## src/rtl/alarm_ctrl_24hr_if.sv

```systemverilog
// Signal bundle between the 24-hour time source / user controls and the alarm controller.
// The master side drives time and user requests; the slave side is the controller itself.
interface alarm_ctrl_24hr_if;
  logic [4:0] hour_i;
  logic [5:0] min_i;
  logic [5:0] sec_i;
  logic       alarm_en_i;
  logic       alarm_set_i;
  logic [4:0] alarm_hour_i;
  logic [5:0] alarm_min_i;
  logic       snooze_i;
  logic       stop_i;

  logic       ringing_o;
  logic       buzzer_o;
  logic       snoozing_o;
  logic [2:0] snooze_cnt_o;
  logic [4:0] alarm_hour_o;
  logic [5:0] alarm_min_o;

  modport master (
    output hour_i, min_i, sec_i, alarm_en_i, alarm_set_i, alarm_hour_i, alarm_min_i,
           snooze_i, stop_i,
    input  ringing_o, buzzer_o, snoozing_o, snooze_cnt_o, alarm_hour_o, alarm_min_o
  );

  modport slave (
    input  hour_i, min_i, sec_i, alarm_en_i, alarm_set_i, alarm_hour_i, alarm_min_i,
           snooze_i, stop_i,
    output ringing_o, buzzer_o, snoozing_o, snooze_cnt_o, alarm_hour_o, alarm_min_o
  );
endinterface

```

## src/rtl/alarm_ctrl_24hr.sv

```systemverilog
// Alarm/snooze controller: compares the live hh:mm:ss against a stored alarm time,
// rings the buzzer, and handles snooze, stop and ring timeout.
//
// state     | meaning
// S_IDLE    | alarm disarmed (alarm_en_i low)
// S_ARMED   | waiting for the alarm time to be reached
// S_RINGING | buzzer active, accepting stop / snooze, counting minutes to timeout
// S_SNOOZE  | silent, waiting for the snooze target time
module alarm_ctrl_24hr #(
  parameter int SNOOZE_MIN       = 5,
  parameter int MAX_SNOOZES      = 3,
  parameter int RING_TIMEOUT_MIN = 10
) (
  input  logic               clk_i,
  input  logic               reset_i,
  alarm_ctrl_24hr_if.slave   bus
);

  typedef enum logic [1:0] {
    S_IDLE    = 2'd0,
    S_ARMED   = 2'd1,
    S_RINGING = 2'd2,
    S_SNOOZE  = 2'd3
  } state_t;

  state_t     r_state, w_state_nxt;
  logic [2:0] r_snooze_cnt, w_snooze_cnt_nxt;
  logic [3:0] r_ring_cnt, w_ring_cnt_nxt;
  logic [4:0] r_tgt_hour, w_tgt_hour_nxt;
  logic [5:0] r_tgt_min, w_tgt_min_nxt;
  logic [4:0] r_alarm_hour;
  logic [5:0] r_alarm_min;
  logic       r_match_q;
  logic [5:0] r_sec_q;
  logic       r_buzzer, w_buzzer_nxt;
  logic       r_ringing;
  logic       r_snoozing;

  logic       w_match;
  logic       w_trig;
  logic       w_min_tick;
  logic       w_set_valid;
  logic       w_tgt_hit;
  logic       w_snooze_ok;
  logic       w_ring_last;
  logic [6:0] w_min_sum;
  logic [4:0] w_snz_hour;
  logic [5:0] w_snz_min;

  assign w_match     = (bus.hour_i == r_alarm_hour) && (bus.min_i == r_alarm_min) &&
                       (bus.sec_i == 6'd0);
  assign w_trig      = w_match && !r_match_q;
  assign w_min_tick  = (bus.sec_i == 6'd0) && (r_sec_q != 6'd0);
  assign w_set_valid = (bus.alarm_hour_i <= 5'd23) && (bus.alarm_min_i <= 6'd59);
  assign w_tgt_hit   = (bus.hour_i == r_tgt_hour) && (bus.min_i == r_tgt_min) &&
                       (bus.sec_i == 6'd0);
  assign w_snooze_ok = (r_snooze_cnt < 3'(MAX_SNOOZES));
  assign w_ring_last = (r_ring_cnt == 4'(RING_TIMEOUT_MIN - 1));

  // Snooze target = now + SNOOZE_MIN minutes, carrying into the hour and wrapping at midnight.
  always_comb begin
    w_min_sum  = {1'b0, bus.min_i} + 7'(SNOOZE_MIN);
    w_snz_hour = bus.hour_i;
    w_snz_min  = w_min_sum[5:0];
    if (w_min_sum >= 7'd60) begin
      w_snz_min  = 6'(w_min_sum - 7'd60);
      w_snz_hour = (bus.hour_i == 5'd23) ? 5'd0 : 5'(bus.hour_i + 5'd1);
    end
  end

  always_comb begin
    w_state_nxt      = r_state;
    w_snooze_cnt_nxt = r_snooze_cnt;
    w_ring_cnt_nxt   = r_ring_cnt;
    w_tgt_hour_nxt   = r_tgt_hour;
    w_tgt_min_nxt    = r_tgt_min;

    if (!bus.alarm_en_i) begin
      w_state_nxt      = S_IDLE;
      w_snooze_cnt_nxt = 3'd0;
    end else begin
      case (r_state)
        S_IDLE: w_state_nxt = S_ARMED;

        S_ARMED: begin
          if (w_trig) begin
            w_state_nxt      = S_RINGING;
            w_ring_cnt_nxt   = 4'd0;
            w_snooze_cnt_nxt = 3'd0;
          end
        end

        S_RINGING: begin
          if (bus.alarm_set_i || bus.stop_i) begin
            w_state_nxt      = S_ARMED;
            w_snooze_cnt_nxt = 3'd0;
          end else if (bus.snooze_i && w_snooze_ok) begin
            w_state_nxt      = S_SNOOZE;
            w_snooze_cnt_nxt = 3'(r_snooze_cnt + 3'd1);
            w_tgt_hour_nxt   = w_snz_hour;
            w_tgt_min_nxt    = w_snz_min;
          end else if (w_min_tick) begin
            if (w_ring_last) begin
              w_state_nxt      = S_ARMED;
              w_snooze_cnt_nxt = 3'd0;
            end else begin
              w_ring_cnt_nxt = 4'(r_ring_cnt + 4'd1);
            end
          end
        end

        S_SNOOZE: begin
          if (bus.alarm_set_i || bus.stop_i) begin
            w_state_nxt      = S_ARMED;
            w_snooze_cnt_nxt = 3'd0;
          end else if (w_tgt_hit) begin
            w_state_nxt    = S_RINGING;
            w_ring_cnt_nxt = 4'd0;
          end
        end

        default: w_state_nxt = S_IDLE;
      endcase
    end

    // Buzzer restarts at 1 on every entry into ringing.
    if (w_state_nxt == S_RINGING) begin
      w_buzzer_nxt = (r_state == S_RINGING) ? !r_buzzer : 1'b1;
    end else begin
      w_buzzer_nxt = 1'b0;
    end
  end

  always_ff @(posedge clk_i or negedge reset_i) begin
    if (!reset_i) begin
      r_state      <= S_IDLE;
      r_snooze_cnt <= 3'd0;
      r_ring_cnt   <= 4'd0;
      r_tgt_hour   <= 5'd0;
      r_tgt_min    <= 6'd0;
      r_buzzer     <= 1'b0;
      r_ringing    <= 1'b0;
      r_snoozing   <= 1'b0;
    end else begin
      r_state      <= w_state_nxt;
      r_snooze_cnt <= w_snooze_cnt_nxt;
      r_ring_cnt   <= w_ring_cnt_nxt;
      r_tgt_hour   <= w_tgt_hour_nxt;
      r_tgt_min    <= w_tgt_min_nxt;
      r_buzzer     <= w_buzzer_nxt;
      r_ringing    <= (w_state_nxt == S_RINGING);
      r_snoozing   <= (w_state_nxt == S_SNOOZE);
    end
  end

  always_ff @(posedge clk_i or negedge reset_i) begin
    if (!reset_i) begin
      r_alarm_hour <= 5'd0;
      r_alarm_min  <= 6'd0;
      r_match_q    <= 1'b0;
      r_sec_q      <= 6'd0;
    end else begin
      if (bus.alarm_set_i && w_set_valid) begin
        r_alarm_hour <= bus.alarm_hour_i;
        r_alarm_min  <= bus.alarm_min_i;
      end
      r_match_q <= w_match;
      r_sec_q   <= bus.sec_i;
    end
  end

  assign bus.ringing_o    = r_ringing;
  assign bus.buzzer_o     = r_buzzer;
  assign bus.snoozing_o   = r_snoozing;
  assign bus.snooze_cnt_o = r_snooze_cnt;
  assign bus.alarm_hour_o = r_alarm_hour;
  assign bus.alarm_min_o  = r_alarm_min;

endmodule

```

## src/flat_wrapper.sv

```systemverilog
// flat-port wrapper written by rule: the top's interface ports become plain ports
module alarm_ctrl_24hr_flat 
#(
  parameter int SNOOZE_MIN       = 5,
  parameter int MAX_SNOOZES      = 3,
  parameter int RING_TIMEOUT_MIN = 10
)
  (clk_i, reset_i, bus_hour_i, bus_min_i, bus_sec_i, bus_alarm_en_i, bus_alarm_set_i, bus_alarm_hour_i, bus_alarm_min_i, bus_snooze_i, bus_stop_i, bus_ringing_o, bus_buzzer_o, bus_snoozing_o, bus_snooze_cnt_o, bus_alarm_hour_o, bus_alarm_min_o);
  alarm_ctrl_24hr_if bus_i ();
  input  logic clk_i;
  input  logic reset_i;
  input wire logic [$bits(bus_i.hour_i)-1:0] bus_hour_i;
  input wire logic [$bits(bus_i.min_i)-1:0] bus_min_i;
  input wire logic [$bits(bus_i.sec_i)-1:0] bus_sec_i;
  input wire logic [$bits(bus_i.alarm_en_i)-1:0] bus_alarm_en_i;
  input wire logic [$bits(bus_i.alarm_set_i)-1:0] bus_alarm_set_i;
  input wire logic [$bits(bus_i.alarm_hour_i)-1:0] bus_alarm_hour_i;
  input wire logic [$bits(bus_i.alarm_min_i)-1:0] bus_alarm_min_i;
  input wire logic [$bits(bus_i.snooze_i)-1:0] bus_snooze_i;
  input wire logic [$bits(bus_i.stop_i)-1:0] bus_stop_i;
  output wire logic [$bits(bus_i.ringing_o)-1:0] bus_ringing_o;
  output wire logic [$bits(bus_i.buzzer_o)-1:0] bus_buzzer_o;
  output wire logic [$bits(bus_i.snoozing_o)-1:0] bus_snoozing_o;
  output wire logic [$bits(bus_i.snooze_cnt_o)-1:0] bus_snooze_cnt_o;
  output wire logic [$bits(bus_i.alarm_hour_o)-1:0] bus_alarm_hour_o;
  output wire logic [$bits(bus_i.alarm_min_o)-1:0] bus_alarm_min_o;
  assign bus_i.hour_i = bus_hour_i;
  assign bus_i.min_i = bus_min_i;
  assign bus_i.sec_i = bus_sec_i;
  assign bus_i.alarm_en_i = bus_alarm_en_i;
  assign bus_i.alarm_set_i = bus_alarm_set_i;
  assign bus_i.alarm_hour_i = bus_alarm_hour_i;
  assign bus_i.alarm_min_i = bus_alarm_min_i;
  assign bus_i.snooze_i = bus_snooze_i;
  assign bus_i.stop_i = bus_stop_i;
  assign bus_ringing_o = bus_i.ringing_o;
  assign bus_buzzer_o = bus_i.buzzer_o;
  assign bus_snoozing_o = bus_i.snoozing_o;
  assign bus_snooze_cnt_o = bus_i.snooze_cnt_o;
  assign bus_alarm_hour_o = bus_i.alarm_hour_o;
  assign bus_alarm_min_o = bus_i.alarm_min_o;
  alarm_ctrl_24hr #(.SNOOZE_MIN(SNOOZE_MIN), .MAX_SNOOZES(MAX_SNOOZES), .RING_TIMEOUT_MIN(RING_TIMEOUT_MIN)) u_core (.clk_i(clk_i), .reset_i(reset_i), .bus(bus_i));
endmodule
```

## config.mk

```make
export PLATFORM = ihp-sg13g2
export DESIGN_NAME = alarm_ctrl_24hr_flat
export DESIGN_NICKNAME = d
export VERILOG_FILES = /design/src/rtl/alarm_ctrl_24hr_if.sv /design/src/rtl/alarm_ctrl_24hr.sv /design/src/flat_wrapper.sv
export SDC_FILE = /design/constraint.sdc
export NUM_CORES = 1
export LEC_CHECK = 0
export BUFFER_PORTS_ARGS = -buffer_cell sg13g2_buf_2
export CORE_UTILIZATION = 41
export CTS_BUF_LIST = sg13g2_buf_16
export CTS_CLUSTER_SIZE = 6
export DETAILED_ROUTE_END_ITERATION = 16
export GPL_TIMING_DRIVEN = 0
export SLEW_MARGIN = 30
export SYNTH_ARGS = -nofsm -noshare
export SYNTH_HDL_FRONTEND = slang
export SYNTH_SLANG_ARGS = --single-unit
export TNS_END_PERCENT = 50
```

## constraint.sdc

```tcl
create_clock -name clk_i -period 1.5 [get_ports clk_i]
set_input_delay 0.075 -clock clk_i [delete_from_list [all_inputs] [get_ports clk_i]]
set_output_delay 0.075 -clock clk_i [all_outputs]
set_load 0.01 [all_outputs]
```

## Yosys cells after proc, flatten, opt, wreduce, memory -nomap -nowiden

Cells that the tools add are included.
Widths: inputs -> output; s select.

| cells by class | value |
|---|---|
| order comparisons | 4 |
| multipliers | 0 |
| add/sub/neg operators | 5 |
| shift-type cells | 0 |
| bitwise logic cells | 1 |
| eq/ne operators | 23 |
| div/mod/pow operators | 0 |
| muxes and demuxes | 30 |
| reduce and logical (&&, ||, !) cells | 19 |

Operators by type and width:

| operator | count |
|---|---|
| $mux 4 | 7 |
| $mux 3 | 7 |
| $mux 2 | 8 |
| $eq 6x6->1 | 2 |
| $pmux 4 s3 | 1 |
| $eq 5x5->1 | 2 |
| $mux 5 | 2 |
| $ne 5x2->1 const B | 2 |
| $logic_and 1x1->1 | 9 |
| $pmux 3 s3 | 1 |
| $reduce_and 9->1 | 1 |
| $eq 2x2->1 const B | 4 |
| $ne 2x2->1 const B | 4 |
| $pmux 2 s4 | 1 |
| $add 6x3->7 const B | 1 |
| $ge 7x6->1 const B | 1 |
| $le 6x6->1 const B | 1 |
| $logic_not 6->1 | 1 |
| $mux 6 | 1 |
| $ne 2x1->1 const B | 3 |
| $ne 3x2->1 const B | 2 |
| $reduce_bool 6->1 | 1 |
| $sub 6x6->6 const B | 1 |
| $add 5x1->5 const B | 1 |
| 16 further kinds | 18 |

| storage, ports and cells | value |
|---|---|
| memories kept | 0 |
| flip-flop bits (word level) | 41 |
| bits in latches | 0 |
| memory bits (writable) | 0 |
| bits in read-only memories | 0 |
| input port bits | 34 |
| logic and storage cells | 94 |
| output and inout port bits | 17 |

## Longest topological paths before layout

| depth | value |
|---|---|
| depth in word-level cells | 9 |
| depth in mapped cells | 7 |
| mapped depth without buffers | 6 |

## Worst setup path after synthesis

No wires, ideal clock.

| path | value |
|---|---|
| path type | reg2reg |
| start point | register u_core.r_alarm_hour[1] (netlist: u_core.bus.alarm_hour_o[1]) |
| end point | register u_core.r_buzzer (netlist: u_core.bus.buzzer_o) |
| required time | 1,382 ps |
| clock period less this slack | 1,117 ps |
| cell stages (with the launch flop) | 7 |
| library setup time | 118 ps |
| slack | 383 ps |
| buffers on the path | 0 |
| arrival | 999 ps |
| cells stage by stage | dfrbpq_1 > xnor2_1 > nand4_1 > nor4_2 > a221oi_1 > nor3_2 > and3_1 |

| on the way | value |
|---|---|
| cells in the longest elaborated chain, start to end | 9 |

Ends and longest elaborated chain:

| what | RTL line | RTL |
|---|---|---|
| start, declared | alarm_ctrl_24hr.sv:31 | `logic [4:0] r_alarm_hour;` |
| start signal, assigned | alarm_ctrl_24hr.sv:164 | `r_alarm_hour <= bus.alarm_hour_i;` |
| $eq 5x5->1 | alarm_ctrl_24hr.sv:50 | `assign w_match = (bus.hour_i == r_alarm_hour) && (bus.min_i == r_alarm_min) &&` |
| $logic_and 1x1->1 (2 in a row) | alarm_ctrl_24hr.sv:50 |  |
| $logic_and 1x1->1 | alarm_ctrl_24hr.sv:52 | `assign w_trig = w_match && !r_match_q;` |
| $mux 2 | alarm_ctrl_24hr.sv:86 | `if (w_trig) begin` |
| $pmux 2 s4 | alarm_ctrl_24hr.sv:82 | `case (r_state)` |
| $mux 2 | alarm_ctrl_24hr.sv:78 | `if (!bus.alarm_en_i) begin` |
| $eq 2x2->1 | alarm_ctrl_24hr.sv:127 | `if (w_state_nxt == S_RINGING) begin` |
| $mux 1 | alarm_ctrl_24hr.sv:127 |  |
| via u_core.w_buzzer_nxt | alarm_ctrl_24hr.sv:35 | `logic r_buzzer, w_buzzer_nxt;` |
| end signal, assigned | alarm_ctrl_24hr.sv:150 | `r_buzzer <= w_buzzer_nxt;` |
| end, declared | alarm_ctrl_24hr.sv:35 |  |

The timed path passes the listed nets, and every way through them passes these cells.
A chain may end at the register's enable or synchronous reset.

## Worst setup path in the final report

| path | value |
|---|---|
| start point | input bus_sec_i[4] |
| end point | register u_core.r_buzzer (netlist: u_core.bus.buzzer_o) |

| on the way | value |
|---|---|
| elaborated cells between the ends (all ways) | 15 |
| classes of those cells | eq/ne: 1; mux: 9; reduce/logical: 5 |

RTL lines:

| what | RTL line | RTL |
|---|---|---|
| start, declared | flat_wrapper.sv:14 | `input wire logic [$bits(bus_i.sec_i)-1:0] bus_sec_i;` |
| $logic_not 6->1 | alarm_ctrl_24hr.sv:51 | `(bus.sec_i == 6'd0);` |
| $logic_and 1x1->1 | alarm_ctrl_24hr.sv:50 |  |
| via u_core.w_match | alarm_ctrl_24hr.sv:39 | `logic w_match;` |
| $logic_and 1x1->1 | alarm_ctrl_24hr.sv:52 |  |
| $mux 2 | alarm_ctrl_24hr.sv:86 |  |
| $pmux 2 s4 | alarm_ctrl_24hr.sv:82 |  |
| $mux 2 | alarm_ctrl_24hr.sv:78 |  |
| via u_core.w_state_nxt[1] | alarm_ctrl_24hr.sv:26 | `state_t r_state, w_state_nxt;` |
| $eq 2x2->1 | alarm_ctrl_24hr.sv:127 |  |
| $mux 1 | alarm_ctrl_24hr.sv:127 |  |
| via u_core.w_buzzer_nxt | alarm_ctrl_24hr.sv:35 |  |

The timed path passes the listed nets, and every way through them passes these cells.

==> results.cfg <==
[run_status]
status = finished, final reports clean

[die]
num_io_pins = 51
initial_core_util = 0.425
die_h_um = 133
n_tap_cell = 0
rows = 25
coreArea_mm2 = 0.00921
die_w_um = 133
die-area_mm2 = 0.0176

[routing]
postRouteAntennaNets = 0
routedLengthmetal2_mm = 3.63
drt_iter0_markers = 91
drt_wl_total_mm = 7.42
route.detailed.drc = 0
metal4_wirelength_um = 147
vias_per_cell = 5.87
wl_per_cell_um = 25.1
wl_metal3_mm = 3.64
vias = 1731
drt-pass1-iter-count = 4

[worst_setup_path]
arrival_ns = 1.43
crit_required_ns = 1.54
start_kind = primary input
worst-setup-path-type = primary input to flip-flop
worst_setup_path_end_kind = flip-flop
worstPathMaxFanout = 4

[final_layout]
num_antenna_cells = 0
fillers = 534
fin_cells = 295
register_area_mm2 = 0.00196
drive_above_1_share = 0.234
nets = 331
multiInputGateArea_mm2 = 0.00183
area_delta_synth_final_pct = 25.8

[timing]
hold_viol = 0
finalCritPeriodShare = 0.927
slew_headroom = 0.878
tns_ns = 0
clock_skew_ns = 0.00165
drv_fanout = 0
drv_slew = 0
rsz0062_at_grt = no
worst_pin_slew_ns = 0.305
setup_violations = 0
setup_ws_ns = 0.109
maxClockFrequency_ghz = 0.719
min_period_ns = 1.39

[min_path]
hold_class = primary input to flip-flop

[power]
ir_drop_uv = 5710
cellLeakagePower_uw = 0.296
powerDensity_mw_per_mm2 = 595

[cts]
htreeDepth = 3
cts_tree = done
clk_pin_slew_worst_paths_ns = 0.02
insertion_delay_ns = 0.16
cts_root_buf = buf_16
numCtsBuffers = 9
cts_num_sinks = 40
clk_path_buf_depth = 2

[global_route]
overflow = 0
grt_max_degree = 9
grt_util_all_layers = 0.0621
grt_pass1_wl_mm = 12.0
grt_pass1_vias = 1912
antenna_found_initial = 0

[logic_synthesis]
synth_cell_types = 31
yosys_warnings = 1
syn_area_mm2 = 0.00392
yosysMostFrequentCell = dfrbpq_1
syn_nets = 254
post-synth-top-area-cell = dfrbpq_1
ys.flop_type = dfrbpq_1
synth_commonest_cells = dfrbpq_1, nand2_1, xnor2_1, o21ai_1, nor2_1
synth_top_cells_by_area = dfrbpq_1, xnor2_1, mux2_1
synth.avg_cell_area_um2 = 17.8
yosysSeqAreaShare = 0.500
netlist.area_leader.share = 0.500
synth_cells = 220
ys_ff_latch = 40

[placement]
preCtsSetupSlack_ns = 0.121
place_congestion = 0.531
post-dp-hpwl_mm = 5.93
dpl.cell_count = 277
portBuffers = 46

[run]
cap_violations = 0
-- path summary, 6_finish.rpt --
path | start | end | slack [ns] | cells after the start
min reg2reg | u_core.r_tgt_hour[1]$_DFFE_PN0P_ | u_core.r_tgt_hour[1]$_DFFE_PN0P_ | 0.29 | 2
max in group asynchronous | reset_i | u_core.bus.alarm_min_o[1]$_DFFE_PN0P_ | 0.70 | 4
min | bus_sec_i[1] | u_core.r_sec_q[1]$_DFF_PN0_ | 0.02 | 1
max | bus_sec_i[4] | u_core.bus.buzzer_o$_DFF_PN0_ | 0.11 | 9
min in group asynchronous | reset_i | u_core.r_tgt_hour[4]$_DFFE_PN0P_ | 0.09 | 1
max reg2reg | u_core.r_sec_q[2]$_DFF_PN0_ | u_core.bus.snooze_cnt_o[1]$_DFFE_PN0P_ | 0.19 | 6
-- power by group --
part	total, uW	internal, uW	switching, uW
sequential	1500	1480	25.2
combinational	227	117	110
clock	1210	870	336
-- cells in the final DEF, fill, tap and decap left out, types with 6 or more instances in the layout --
cell / count
dfrbpq_1: 40
a21oi_1: 11
nand4_1: 12
nand2_1: 24
mux2_1: 11
o21ai_1: 19
xnor2_1: 24
nand3_1: 8
nor3_1: 6
nor2_1: 15
buf_16: 9
buf_1: 21
inv_1: 8
buf_2: 46
-- layer usage --
metal	vias up	share of wire	track usage
Metal4	0	0.020	0
Metal5	-	0	0
Metal1	952	-	-
Metal3	24	0.49	0.109
Metal2	755	0.49	0.143
-- metrics by stage --
stage          power (uW)  utilization  hold slack (ns)  instance area (um^2)
2_1_floorplan        1620            -            0.107                  3920
3_3_place_gp         1730        0.471            0.173                  4330
3_5_place_dp         1740        0.479            0.174                  4410
4_1_cts              2960        0.527          0.00197                  4860
5_1_grt              3020        0.535        0.0000372                  4930
6_report             2940        0.535           0.0152                  4930
-- cell type report --
| cell class | count | share of cell area |
|---|---|---|
| buffer | 7 | 0.0184 |
| clock buffer | 9 | 0.0828 |
| inverter | 8 | 0.00883 |
| multi-input combinational | 164 | 0.371 |
| sequential | 40 | 0.397 |
| tie | 1 | 0.00147 |
| timing repair buffer | 66 | 0.120 |
-- registers in the layout (all words and copies together) (netlist names) --
name / count
u_core.bus.alarm_hour_o: 5
u_core.r_state: 2
u_core.r_ring_cnt: 4
u_core.bus.snoozing_o: 1
u_core.bus.snooze_cnt_o: 2
u_core.r_match_q: 1
u_core.r_tgt_hour: 5
u_core.r_sec_q: 6
u_core.r_tgt_min: 6
u_core.bus.ringing_o: 1
u_core.bus.alarm_min_o: 6
u_core.bus.buzzer_o: 1
-- critical path, stage by stage --
cell	delay, ns
dlygate4sd3_1	0.36
buf_2	0.08
nor2_2	0.09
nand4_1	0.21
buf_1	0.12
nor4_2	0.12
nand3_1	0.14
a21oi_2	0.10
and3_1	0.13
-- timing repair --
| action | CTS | global route |
|---|---|---|
| gates resized for setup | 0 | 2 |
| hold buffers | 2 | 1 |
| endpoints found under the hold margin | 2 | 1 |
| setup buffers | 0 | 6 |
| endpoints found under the setup margin | 0 | 9 |
-- kinds of logic (layout without fill, tap and decap cells) --
| group | count (synthesis) | after routing | share of synthesized area |
|---|---|---|---|
| AO/OA/AOI/OAI | 37 | 37 | 0.0931 |
| flip-flops | 40 | 40 | 0.500 |
| AND/OR/NAND/NOR | 88 | 88 | 0.216 |
| XOR/XNOR | 28 | 28 | 0.104 |
| multiplexers | 11 | 11 | 0.0509 |
| buffers and inverters | 15 | 90 | 0.0343 |
| other | 1 | 1 | 0.00185 |
(Power assumes the default switching activity.)
